$ cat src/rtl/spike_rate_decoder.sv
// Spike-train to 8-bit rate decoder: counts spikes over a programmable window of cycles.
// Sample appears the cycle after a window closes; counting never stalls, so an unconsumed sample is overwritten and flagged.
module spike_rate_decoder #(
  parameter int WIN_W   = 8,
  parameter int CNT_MAX = 255
) (
  input  logic             clk,
  input  logic             rst,
  input  logic             enable,
  input  logic             spike_in,
  input  logic [WIN_W-1:0] window_len,
  output logic [7:0]       rate_out,
  output logic             rate_valid,
  input  logic             rate_ready,
  output logic             overrun,
  input  logic             overrun_clr,
  output logic             win_done
);

  typedef enum logic {IDLE, COUNT} state_t;

  localparam logic [WIN_W-1:0] LEN_ONE = WIN_W'(1);
  localparam logic [7:0]       SAT     = 8'(CNT_MAX);

  state_t           state, state_nxt;
  logic [WIN_W-1:0] len_q;
  logic [WIN_W-1:0] win_cnt;
  logic [7:0]       cnt;
  logic [7:0]       cnt_final;
  logic [WIN_W-1:0] len_new;
  logic             start;
  logic             close;
  logic             last;
  logic             xfer;

  assign len_new   = (window_len == '0) ? LEN_ONE : window_len;
  assign last      = (win_cnt == (len_q - LEN_ONE));
  assign cnt_final = (spike_in && (cnt < SAT)) ? cnt + 8'd1 : cnt;
  assign xfer      = rate_valid && rate_ready;

  always_ff @(posedge clk) begin
    if (rst) state <= IDLE;
    else     state <= state_nxt;
  end

  always_comb begin
    state_nxt = state;
    start     = 1'b0;
    close     = 1'b0;
    case (state)
      IDLE: begin
        if (enable) begin
          start     = 1'b1;
          state_nxt = COUNT;
        end
      end
      COUNT: begin
        if (!enable)   state_nxt = IDLE;
        else if (last) close     = 1'b1;
      end
      default: state_nxt = IDLE;
    endcase
  end

  // Window boundary re-latches the length so back-to-back windows have no gap cycle.
  always_ff @(posedge clk) begin
    if (rst) begin
      len_q   <= LEN_ONE;
      win_cnt <= '0;
      cnt     <= '0;
    end else if (start || close) begin
      len_q   <= len_new;
      win_cnt <= '0;
      cnt     <= '0;
    end else if (state == COUNT && enable) begin
      win_cnt <= win_cnt + LEN_ONE;
      cnt     <= cnt_final;
    end
  end

  always_ff @(posedge clk) begin
    if (rst) begin
      rate_out   <= '0;
      rate_valid <= 1'b0;
      overrun    <= 1'b0;
      win_done   <= 1'b0;
    end else begin
      win_done <= close;
      if (close) begin
        rate_out   <= cnt_final;
        rate_valid <= 1'b1;
      end else if (xfer) begin
        rate_valid <= 1'b0;
      end
      // Setting beats a coincident clear so no overwrite goes unreported.
      if (close && rate_valid && !rate_ready) overrun <= 1'b1;
      else if (overrun_clr)                   overrun <= 1'b0;
    end
  end

endmodule

$ cat config.mk
export PLATFORM = asap7
export DESIGN_NAME = spike_rate_decoder
export DESIGN_NICKNAME = d
export VERILOG_FILES = /design/src/rtl/spike_rate_decoder.sv
export SDC_FILE = /design/constraint.sdc
export NUM_CORES = 1
export LEC_CHECK = 0
export BUFFER_PORTS_ARGS = -buffer_cell BUFx2_ASAP7_75t_R
export CAP_MARGIN = 20
export CELL_PAD_IN_SITES_DETAIL_PLACEMENT = 0
export CELL_PAD_IN_SITES_GLOBAL_PLACEMENT = 1
export CORE_MARGIN = 1
export CORE_UTILIZATION = 46
export CORNER = WC
export DETAILED_ROUTE_END_ITERATION = 16
export HOLD_SLACK_MARGIN = 10.0
export PLACE_DENSITY = 0.77
export SYNTH_ARGS = -nofsm -noshare
export SYNTH_HDL_FRONTEND = slang
export SYNTH_SLANG_ARGS = --single-unit
$ cat constraint.sdc
# times in ps, capacitances in fF
create_clock -name clk -period 587 [get_ports clk]
set_input_delay 58.7 -clock clk [delete_from_list [all_inputs] [get_ports clk]]
set_output_delay 58.7 -clock clk [all_outputs]
set_load 1 [all_outputs]
==> summary.md, run 1 <==
| Metric | Value |
|---|---|
| Status | `finished clean` |
| Dpl hpwl | `335 um` |
| Gr usage total | `5.78%` |
| DR WL/cell | `1.44 um` |
| Main area contributors after synthesis | `DFFHQNx1 (36%), NAND2x1 (6.1%), AO21x1 (4.5%), INVx1 (4.5%), OA211x2 (4.4%)` |
| WP data required | `646 ps` |
| M2 GRT Util | `14.4%` |
| Synth Warn # | `1` |
| Die extent in y | `9.92 um` |
| Syn avg cell area | `0.127 um^2` |
| Drt total wl | `445 um` |
| H-tree levels | `2` |
| Max Slew Vio Count | `0` |
| Largest stage delay on the critical path | `118 ps` |
| Type of the worst setup path | `reg -> reg` |
| Setup crit start kind | `flip-flop` |
| Yosys reg bits | `36` |
| Final Total Pwr | `120 uW` |
| Clock Tree Buf Depth | `2` |
| Share of layout cells above drive strength 1 | `37.7%` |
| Via Count | `1846` |
| Skew final | `8.37 ps` |
| CTS Sinks | `36` |
| ANT cells | `0` |
| Filler cells | `347` |
| Final worst slack | `37.5 ps` |
| Pin count of the biggest net entering global routing | `24` |
| Worst Hold Class | `in -> reg` |
| M3 usage | `9.94%` |
| Post-synth net total | `242` |
| Max Clk Rate | `1.82 GHz` |
| Die X | `9.92 um` |
| Die ar. | `98.4 um^2` |
| Worst-Margin Slew | `132 ps` |
| Max_cap viols | `0` |
| Area delta synth->final | `12.8%` |
| Post-synth top area cell | `DFFHQNx1` |
| Initial Util | `46.7%` |
| Worst setup EP type | `flip-flop` |
| Unrepaired setup endpoints after global routing | `no` |
| GRT overflow | `0` |
| Worst Path Max Fanout | `23` |
| FF-to-FF path depth | `7` |
| Worst rel slew slack | `58.7%` |
| Final #Nets | `265` |
| Sum Neg Setup Slack | `0 ps` |
| Worst-path clk slew | `58 ps` |
| Period utilization | `93.6%` |
| First-pass GRT wire length | `741 um` |
| Worst Path Arrival | `608 ps` |
| Power Density | `3690 nW/um^2` |
| Dpl ws | `44.1 ps` |
| Final-report setup violation count | `0` |
| RD Place Congestion | `0.553` |
| WHS Path Cells | `4` |
| Share of the synthesized area in the top cell type | `36.4%` |
| CTS tree | `built` |
| Post-CTS Setup Bufs | `0` |
| IO buf count | `24` |
| Core area | `61.7 um^2` |
| Worst path most repeated cell | `OR4x1` |
| Root Buffer | `BUFx2` |
| Clock latency on the worst-skew pair | `79 ps` |
| Crit-path cells | `AND5x2 -> XNOR2x2 -> AO21x1 -> OR4x1 -> BUFx6f -> OR4x1 -> NAND2x1` |
| Antenna-violating nets left | `0` |
| I/O pin cnt | `25` |
| Sequential share of the synthesized area | `36.4%` |
| Tmin final | `550 ps` |
| Site Rows | `29` |
| CP max stage cell | `DFFHQNx1` |
| Pre-antenna DRT Iters | `4` |
| Static leakage | `409 nW` |
| Syn Inst Count | `228` |
| Vias in the first global route | `1690` |
| # DRC | `0` |
| Cell Area, Synth | `28.9 um^2` |
| Synth cell types | `29` |
| Gr busiest metal | `M2` |
| First DRT Iteration DRCs | `78` |
| Final hold violations | `0` |
| Fin util | `52.7%` |
| Worst ir drop on vdd | `0.951 mV` |
| Cts bufs inserted | `5` |
| Post-DR vias/cell | `5.95` |
| Final hold slack | `21.4 ps` |
| M4 usage | `1.78%` |
==> layout make-up <==
| cell class | instances | area [um^2] | area share (%) |
|---|---|---|---|
| Multi-Input combinational cell | 144 | 15.4 | 47.4 |
| Sequential cell | 36 | 10.5 | 32.2 |
| Timing Repair Buffer | 34 | 2.55 | 7.84 |
| Clock inverter | 1 | 0.0729 | 0.224 |
| Tap cell | 58 | 1.69 | 5.19 |
| Clock buffer | 7 | 1.01 | 3.09 |
| Inverter | 30 | 1.31 | 4.03 |
==> cell usage after synthesis (all sizes together) <==
library cell,number
AND2,14
AND3,14
AND4,1
AND5,3
AO21,15
AO221,1
AOI21,3
AOI211,1
AOI221,1
BUF,18
DFFHQN,36
INV,30
NAND2,20
NAND3,4
NOR2,8
NOR3,1
OA21,7
OA211,11
OAI21,2
OR2,4
OR3,8
OR4,7
OR5,3
XNOR2,8
XOR2,8
==> final timing paths <==
check	startpoint	end	slack [ps]
setup / recovery	len_q[3]	rate_out[2]	37
hold / removal	overrun_clr	overrun	21
setup reg to reg	len_q[3]	rate_out[2]	37
hold reg to reg	overrun	overrun	91
==> through the flow <==
stage | instance area [um^2] | instances
2_1_floorplan | 28.9 | 228
6_report | 32.6 | 310
3_3_place_gp | 31.1 | 297
3_5_place_dp | 31.1 | 297
5_1_grt | 32.6 | 310
4_1_cts | 32.6 | 310
==> sequential cells by signal, summed over array words and instances (netlist names) <==
register	count
state	1
overrun	1
len_q	8
win_cnt	8
cnt	8
rate_out	8
rate_valid	1
win_done	1
==> power breakdown <==
part	internal (mW)	leakage (nW)	switching (mW)
logic	0.00714	296	0.00597
clock network	0.0263	19.9	0.0200
registers	0.0584	93.8	0.00182
total	0.0919	409	0.0278
==> per-layer routing <==
metal | vias to the layer above | share of wire [%] | routed length, um
M1 | 799 | - | -
M2 | 973 | 48 | 214
M3 | 58 | 42 | 185
M4 | 16 | 6.5 | 29
M5 | 0 | 3.6 | 16
M6 | 0 | 0 | 0
M7 | - | 0 | 0
==> repair_timing <==
action / 4_1_cts / 5_1_grt
resized for setup: 0 / 0
hold buffers: 5 / 0
hold endpoints to repair: 5 / 0
==> logic make-up after synthesis <==
family / synth area share, %
AO/OA/AOI/OAI: 15.3
XOR/XNOR: 8.89
buffers and inverters: 10.2
flip-flops: 36.4
AND/OR/NAND/NOR: 29.3
==> placed cells by master (no fill, tap or decap), drive strengths merged, types with 11 or more instances in the layout <==
cell type,instances
AND3,14
AND2,14
BUF,41
INV,31
DFFHQN,36
OA211,11
NAND2,20
AO21,15
==> worst max-delay path, delay by kind of cell, from the launching register on <==
family | cells | cell delay, ps
AO/OA/AOI/OAI | 1 | 33
XOR/XNOR | 1 | 58
buffers and inverters | 1 | 60
flip-flops | 1 | 118
AND/OR/NAND/NOR | 4 | 256
Power figures use the tool's default switching activity.
==> run 2: changes to the inputs <==
ABC_AREA = 1   (was unset)
CORE_UTILIZATION = 47   (was 46)
==> summary.md, run 2 <==
| Metric | Value |
|---|---|
| Status | `finished clean` |
| Clock latency on the worst-skew pair | `80 ps` |
| Vias in the first global route | `2101` |
| Site Rows | `31` |
| Most frequent cells in the layout | `BUFx2 (46), INVx1 (44), NAND2x1 (36), DFFHQNx1 (36), AOI21x1 (28)` |
| Largest stage delay on the critical path | `135 ps` |
| Die extent in y | `10.7 um` |
| Core area | `72.3 um^2` |
| Post-DR vias/cell | `5.84` |
| Share of layout cells above drive strength 1 | `32.0%` |
| Die X | `10.7 um` |
| Pin count of the biggest net entering global routing | `20` |
| Sum Neg Setup Slack | `0 ps` |
| Post-synth net total | `295` |
| Tmin final | `542 ps` |
| Unrepaired setup endpoints after global routing | `no` |
| Crit-path cells | `NAND3x2 -> OAI21x1 -> INVx1 -> OAI21x1 -> NAND2x1 -> NAND2x2 -> NOR2x2 -> AOI21x1 -> BUFx2 -> NAND2x1 -> AOI21x1` |
| Antenna-violating nets left | `0` |
| Post-synth top cells | `INVx1 (44), DFFHQNx1 (36), NAND2x1 (36)` |
| WL M4 | `42 um` |
| CTS Sinks | `36` |
| Worst-path clk slew | `56 ps` |
| Static leakage | `480 nW` |
| Gr usage total | `6.49%` |
| Most common cell in the synthesized netlist | `INVx1` |
| CP max stage cell | `DFFHQNx1` |
| Wire length on M3 | `253 um` |
| Cell Area, Synth | `35.5 um^2` |
| Synth Flop Type | `DFFHQNx1` |
| Initial Util | `49.1%` |
| Sequential share of the synthesized area | `29.5%` |
| Clock Tree Buf Depth | `2` |
| Filler cells | `401` |
| M2 Routed Length | `253 um` |
| Worst setup EP type | `flip-flop` |
| Via Count | `2243` |
| Cts bufs inserted | `5` |
| Area delta synth->final | `13.3%` |
| Worst-Margin Slew | `177 ps` |
| Worst rel slew slack | `44.8%` |
| Share of the synthesized area in the top cell type | `29.5%` |
| Final worst slack | `45.1 ps` |
| Worst Path Max Fanout | `9` |
| Non-filler cells, final | `384` |
| Max_cap viols | `0` |
| Async SR Flop Fraction | `0%` |
| Syn Inst Count | `281` |
| Drt total wl | `562 um` |
| Dpl hpwl | `443 um` |
| Synth cell types | `26` |
| Dpl ws | `18.7 ps` |
| H-tree levels | `2` |
| Setup crit start kind | `flip-flop` |
| Main area contributors after synthesis | `DFFHQNx1 (30%), AOI21x1 (9.2%), NAND2x1 (8.9%), XOR2x2 (6.3%), NOR2x2 (6.2%)` |
| Final hold violations | `0` |
| Worst Path Arrival | `598 ps` |
| # DRC | `0` |
| Post-synth top area cell | `DFFHQNx1` |
| Max Clk Rate | `1.85 GHz` |
| Skew final | `8.51 ps` |
| ANT cells | `0` |
| Die ar. | `114 um^2` |
| Commonest non-fill, non-tap cell in the layout | `BUFx2` |
| Synth Warn # | `1` |
| Pre-antenna DRT Iters | `3` |
| Placed insts | `363` |
| Worst Hold Class | `in -> reg` |
| First-pass GRT wire length | `942 um` |
| Worst ir drop on vdd | `0.940 mV` |
| CTS tree | `built` |
| Max Slew Vio Count | `0` |
| GRT overflow | `0` |
| Type of the worst setup path | `reg -> reg` |
| I/O pin cnt | `25` |
| Final #Nets | `335` |
| Syn avg cell area | `0.126 um^2` |
| WP data required | `643 ps` |
| Final hold slack | `25.3 ps` |
| Yosys reg bits | `36` |
| Period utilization | `92.3%` |
| Power Density | `3030 nW/um^2` |
| DR WL/cell | `1.46 um` |
| IO buf count | `24` |
| Post_cts resized | `0` |
| Root Buffer | `BUFx2` |
| Final-report setup violation count | `0` |
| First DRT Iteration DRCs | `40` |
| RD Place Congestion | `0.576` |
-- run 2: cell families (layout without fill, tap and decap cells) --
| family | after synthesis | after routing | synth area share [%] |
|---|---|---|---|
| AO/OA/AOI/OAI | 65 | 65 | 20.2 |
| flip-flops | 36 | 36 | 29.5 |
| buffers and inverters | 56 | 97 | 8.78 |
| XOR/XNOR | 16 | 16 | 7.22 |
| AND/OR/NAND/NOR | 108 | 108 | 34.2 |
-- run 2: report_power, final --
| part | switching, mW | leakage (nW) | internal [mW] | total [mW] |
|---|---|---|---|---|
| combinational | 0.0170 | 376 | 0.0100 | 0.0274 |
| sequential | 0.00198 | 93.0 | 0.0583 | 0.0604 |
| clock | 0.0200 | 11.0 | 0.0143 | 0.0343 |
-- run 2: cell type report --
| type | count | area, um^2 | share of cell area [%] |
|---|---|---|---|
| clock buffer | 7 | 0.642 | 1.59 |
| clock inverter | 1 | 0.0729 | 0.181 |
| inverter | 46 | 2.04 | 5.07 |
| multi-input combinational | 189 | 21.9 | 54.4 |
| sequential | 36 | 10.5 | 26.1 |
| tap | 62 | 1.81 | 4.49 |
| timing repair buffer | 43 | 3.30 | 8.18 |
-- run 2: path summary, 6_finish.rpt --
| path | from | endpoint | slack (ps) | cells after the start |
|---|---|---|---|---|
| worst max-delay path | len_q[0] | len_q[2] | 45 | 11 |
| worst min-delay path | window_len[7] | len_q[7] | 25 | 4 |
| worst max register to register | len_q[0] | len_q[2] | 45 | 11 |
| worst min register to register | rate_out[0] | rate_out[0] | 96 | 2 |
-- run 2: per-stage QoR --
stage / util (%) / area, um^2 / power [mW]
floorplan: - / 35.5 / 0.0858
global placement: 53.2 / 38.5 / 0.0888
detailed placement: 53.2 / 38.5 / 0.0889
CTS: 55.3 / 40.0 / 0.122
global route: 55.7 / 40.3 / 0.126
finish: 55.7 / 40.3 / 0.122
-- run 2: critical path, delay by kind of cell (launching register included) --
| kind | cells | cell delay (ps) |
|---|---|---|
| DFF | 1 | 135 |
| AOI/OAI and AO/OA | 4 | 126 |
| buffers and inverters | 2 | 91 |
| and+or+nand+nor | 5 | 164 |
-- run 2: routing by layer --
metal / GRT usage, % / part of all wire (%) / vias up
M6: 0 / 0 / 0
M7: 0 / 0 / -
M5: 1.80 / 2.1 / 0
M1: - / - / 961
M4: 2.34 / 7.5 / 16
M2: 15.7 / 45 / 1188
M3: 11.8 / 45 / 78
-- run 2: timing repair --
item                       4_1_cts  5_1_grt
hold endpoints to repair        10        0
setup endpoints to repair        0        5
hold buffers                    11        0
setup buffers                    0        2
==> run 3: changes to the inputs <==
PLACE_DENSITY = 0.79   (was 0.77)
==> summary.md, run 3 (synthesized netlist as in run 2, its figures left out) <==
| Metric | Value |
|---|---|
| Via Count | `2231` |
| Final-report setup violation count | `0` |
| Most frequent cells in the layout | `BUFx2 (45), INVx1 (44), NAND2x1 (36), DFFHQNx1 (36), AOI21x1 (28)` |
| Dpl hpwl | `448 um` |
| CTS Sinks | `36` |
| Max Slew Vio Count | `0` |
| Worst Path Max Fanout | `9` |
| Fin util | `56.2%` |
| Non-filler cells, final | `384` |
| Tmin final | `547 ps` |
| Dpl ws | `18.9 ps` |
| Initial Util | `49.1%` |
| Multi-input gate area | `21.9 um^2` |
| Pin count of the biggest net entering global routing | `20` |
| Worst-Margin Slew | `173 ps` |
| WP data required | `645 ps` |
| Final Total Pwr | `135 uW` |
| Die X | `10.7 um` |
| Core area | `72.3 um^2` |
| Worst Path Arrival | `605 ps` |
| Antenna-violating nets left | `0` |
| Site Rows | `31` |
| IO buf count | `24` |
| Final Cell Area | `40.6 um^2` |
| Max Clk Rate | `1.83 GHz` |
| # DRC | `0` |
| CTS tree | `built` |
| DP Area | `38.5 um^2` |
| Final worst slack | `40.0 ps` |
| Final #Nets | `335` |
| Share of layout cells above drive strength 1 | `32.0%` |
| Commonest non-fill, non-tap cell in the layout | `BUFx2` |
| Area delta synth->final | `14.4%` |
| Worst setup EP type | `flip-flop` |
| I/O pin cnt | `25` |
| Vias in the first global route | `2174` |
| Pre-antenna DRT Iters | `3` |
| Setup crit start kind | `flip-flop` |
| Clock latency on the worst-skew pair | `81 ps` |
| Post_cts resized | `0` |
| Filler cells | `414` |
| Sum Neg Setup Slack | `0 ps` |
| Final hold violations | `0` |
| Root Buffer | `BUFx2` |
| Power Density | `3320 nW/um^2` |
| Placed insts | `363` |
| Register area | `10.5 um^2` |
| H-tree levels | `2` |
| ANT cells | `0` |
| Worst Hold Class | `in -> reg` |
| Die ar. | `114 um^2` |
| WL M4 | `33 um` |
| DR WL/cell | `1.47 um` |
| Worst ir drop on vdd | `1.07 mV` |
| First-pass GRT wire length | `967 um` |
| Post-DR vias/cell | `5.81` |
| Worst rel slew slack | `46.1%` |
| Die extent in y | `10.7 um` |
| RD Place Congestion | `0.559` |
| GRT overflow | `0` |
| Period utilization | `93.2%` |
| Type of the worst setup path | `reg -> reg` |
| Clock Tree Buf Depth | `2` |
| M2 Routed Length | `255 um` |
| Gr usage total | `6.66%` |
| Cts bufs inserted | `5` |
| Worst-path clk slew | `60 ps` |
| Static leakage | `489 nW` |
| Drt total wl | `563 um` |
| Skew final | `9.18 ps` |
| Unrepaired setup endpoints after global routing | `no` |
| Max_cap viols | `0` |
| Wire length on M3 | `260 um` |
| Status | `finished clean` |
| R2R setup slack | `40 ps` |
| Final hold slack | `25.5 ps` |
| First DRT Iteration DRCs | `33` |
[run 3: power breakdown]
part / switching (mW) / leakage [nW] / internal (mW)
combinational: 0.0171 / 376 / 0.0100
clock: 0.0207 / 19.9 / 0.0264
sequential: 0.00196 / 93.0 / 0.0583
[run 3: area by class of cell]
type                            count  share of cell area (%)
Multi-Input combinational cell    189                    53.9
Clock inverter                      1                   0.179
Timing Repair Buffer               43                    8.11
Clock buffer                        7                    2.48
Sequential cell                    36                    25.8
Tap cell                           62                    4.45
Inverter                           46                    5.02
[run 3: worst max-delay path, stage by stage, from the launching register on]
cell and delay, ps:
DFFHQNx1 133, NAND3x2 83, OAI21x1 43, NAND3x1 39
NAND2x1 29, NAND2x2 30, NOR2x2 20, AOI21x1 30
BUFx2 65, AND3x1 48
[run 3: repair_timing]
item | CTS | global route
hold buffers | 11 | 0
endpoints found under the hold margin | 10 | 0
setup buffers | 0 | 2
endpoints found under the setup margin | 0 | 8
[run 3: final timing paths]
path                                    start           to  cells after the start
worst max-delay path                 len_q[0]       cnt[5]                      9
worst min register to register    rate_out[5]  rate_out[5]                      2
worst max register to register       len_q[0]       cnt[5]                      9
worst min-delay path            window_len[5]     len_q[5]                      4
[run 3: metal layers]
layer	track usage, %	share of wire [%]
M7	0	0
M6	0	0
M5	1.80	2.3
M4	2.24	5.9
M3	12.7	46
M2	15.7	45
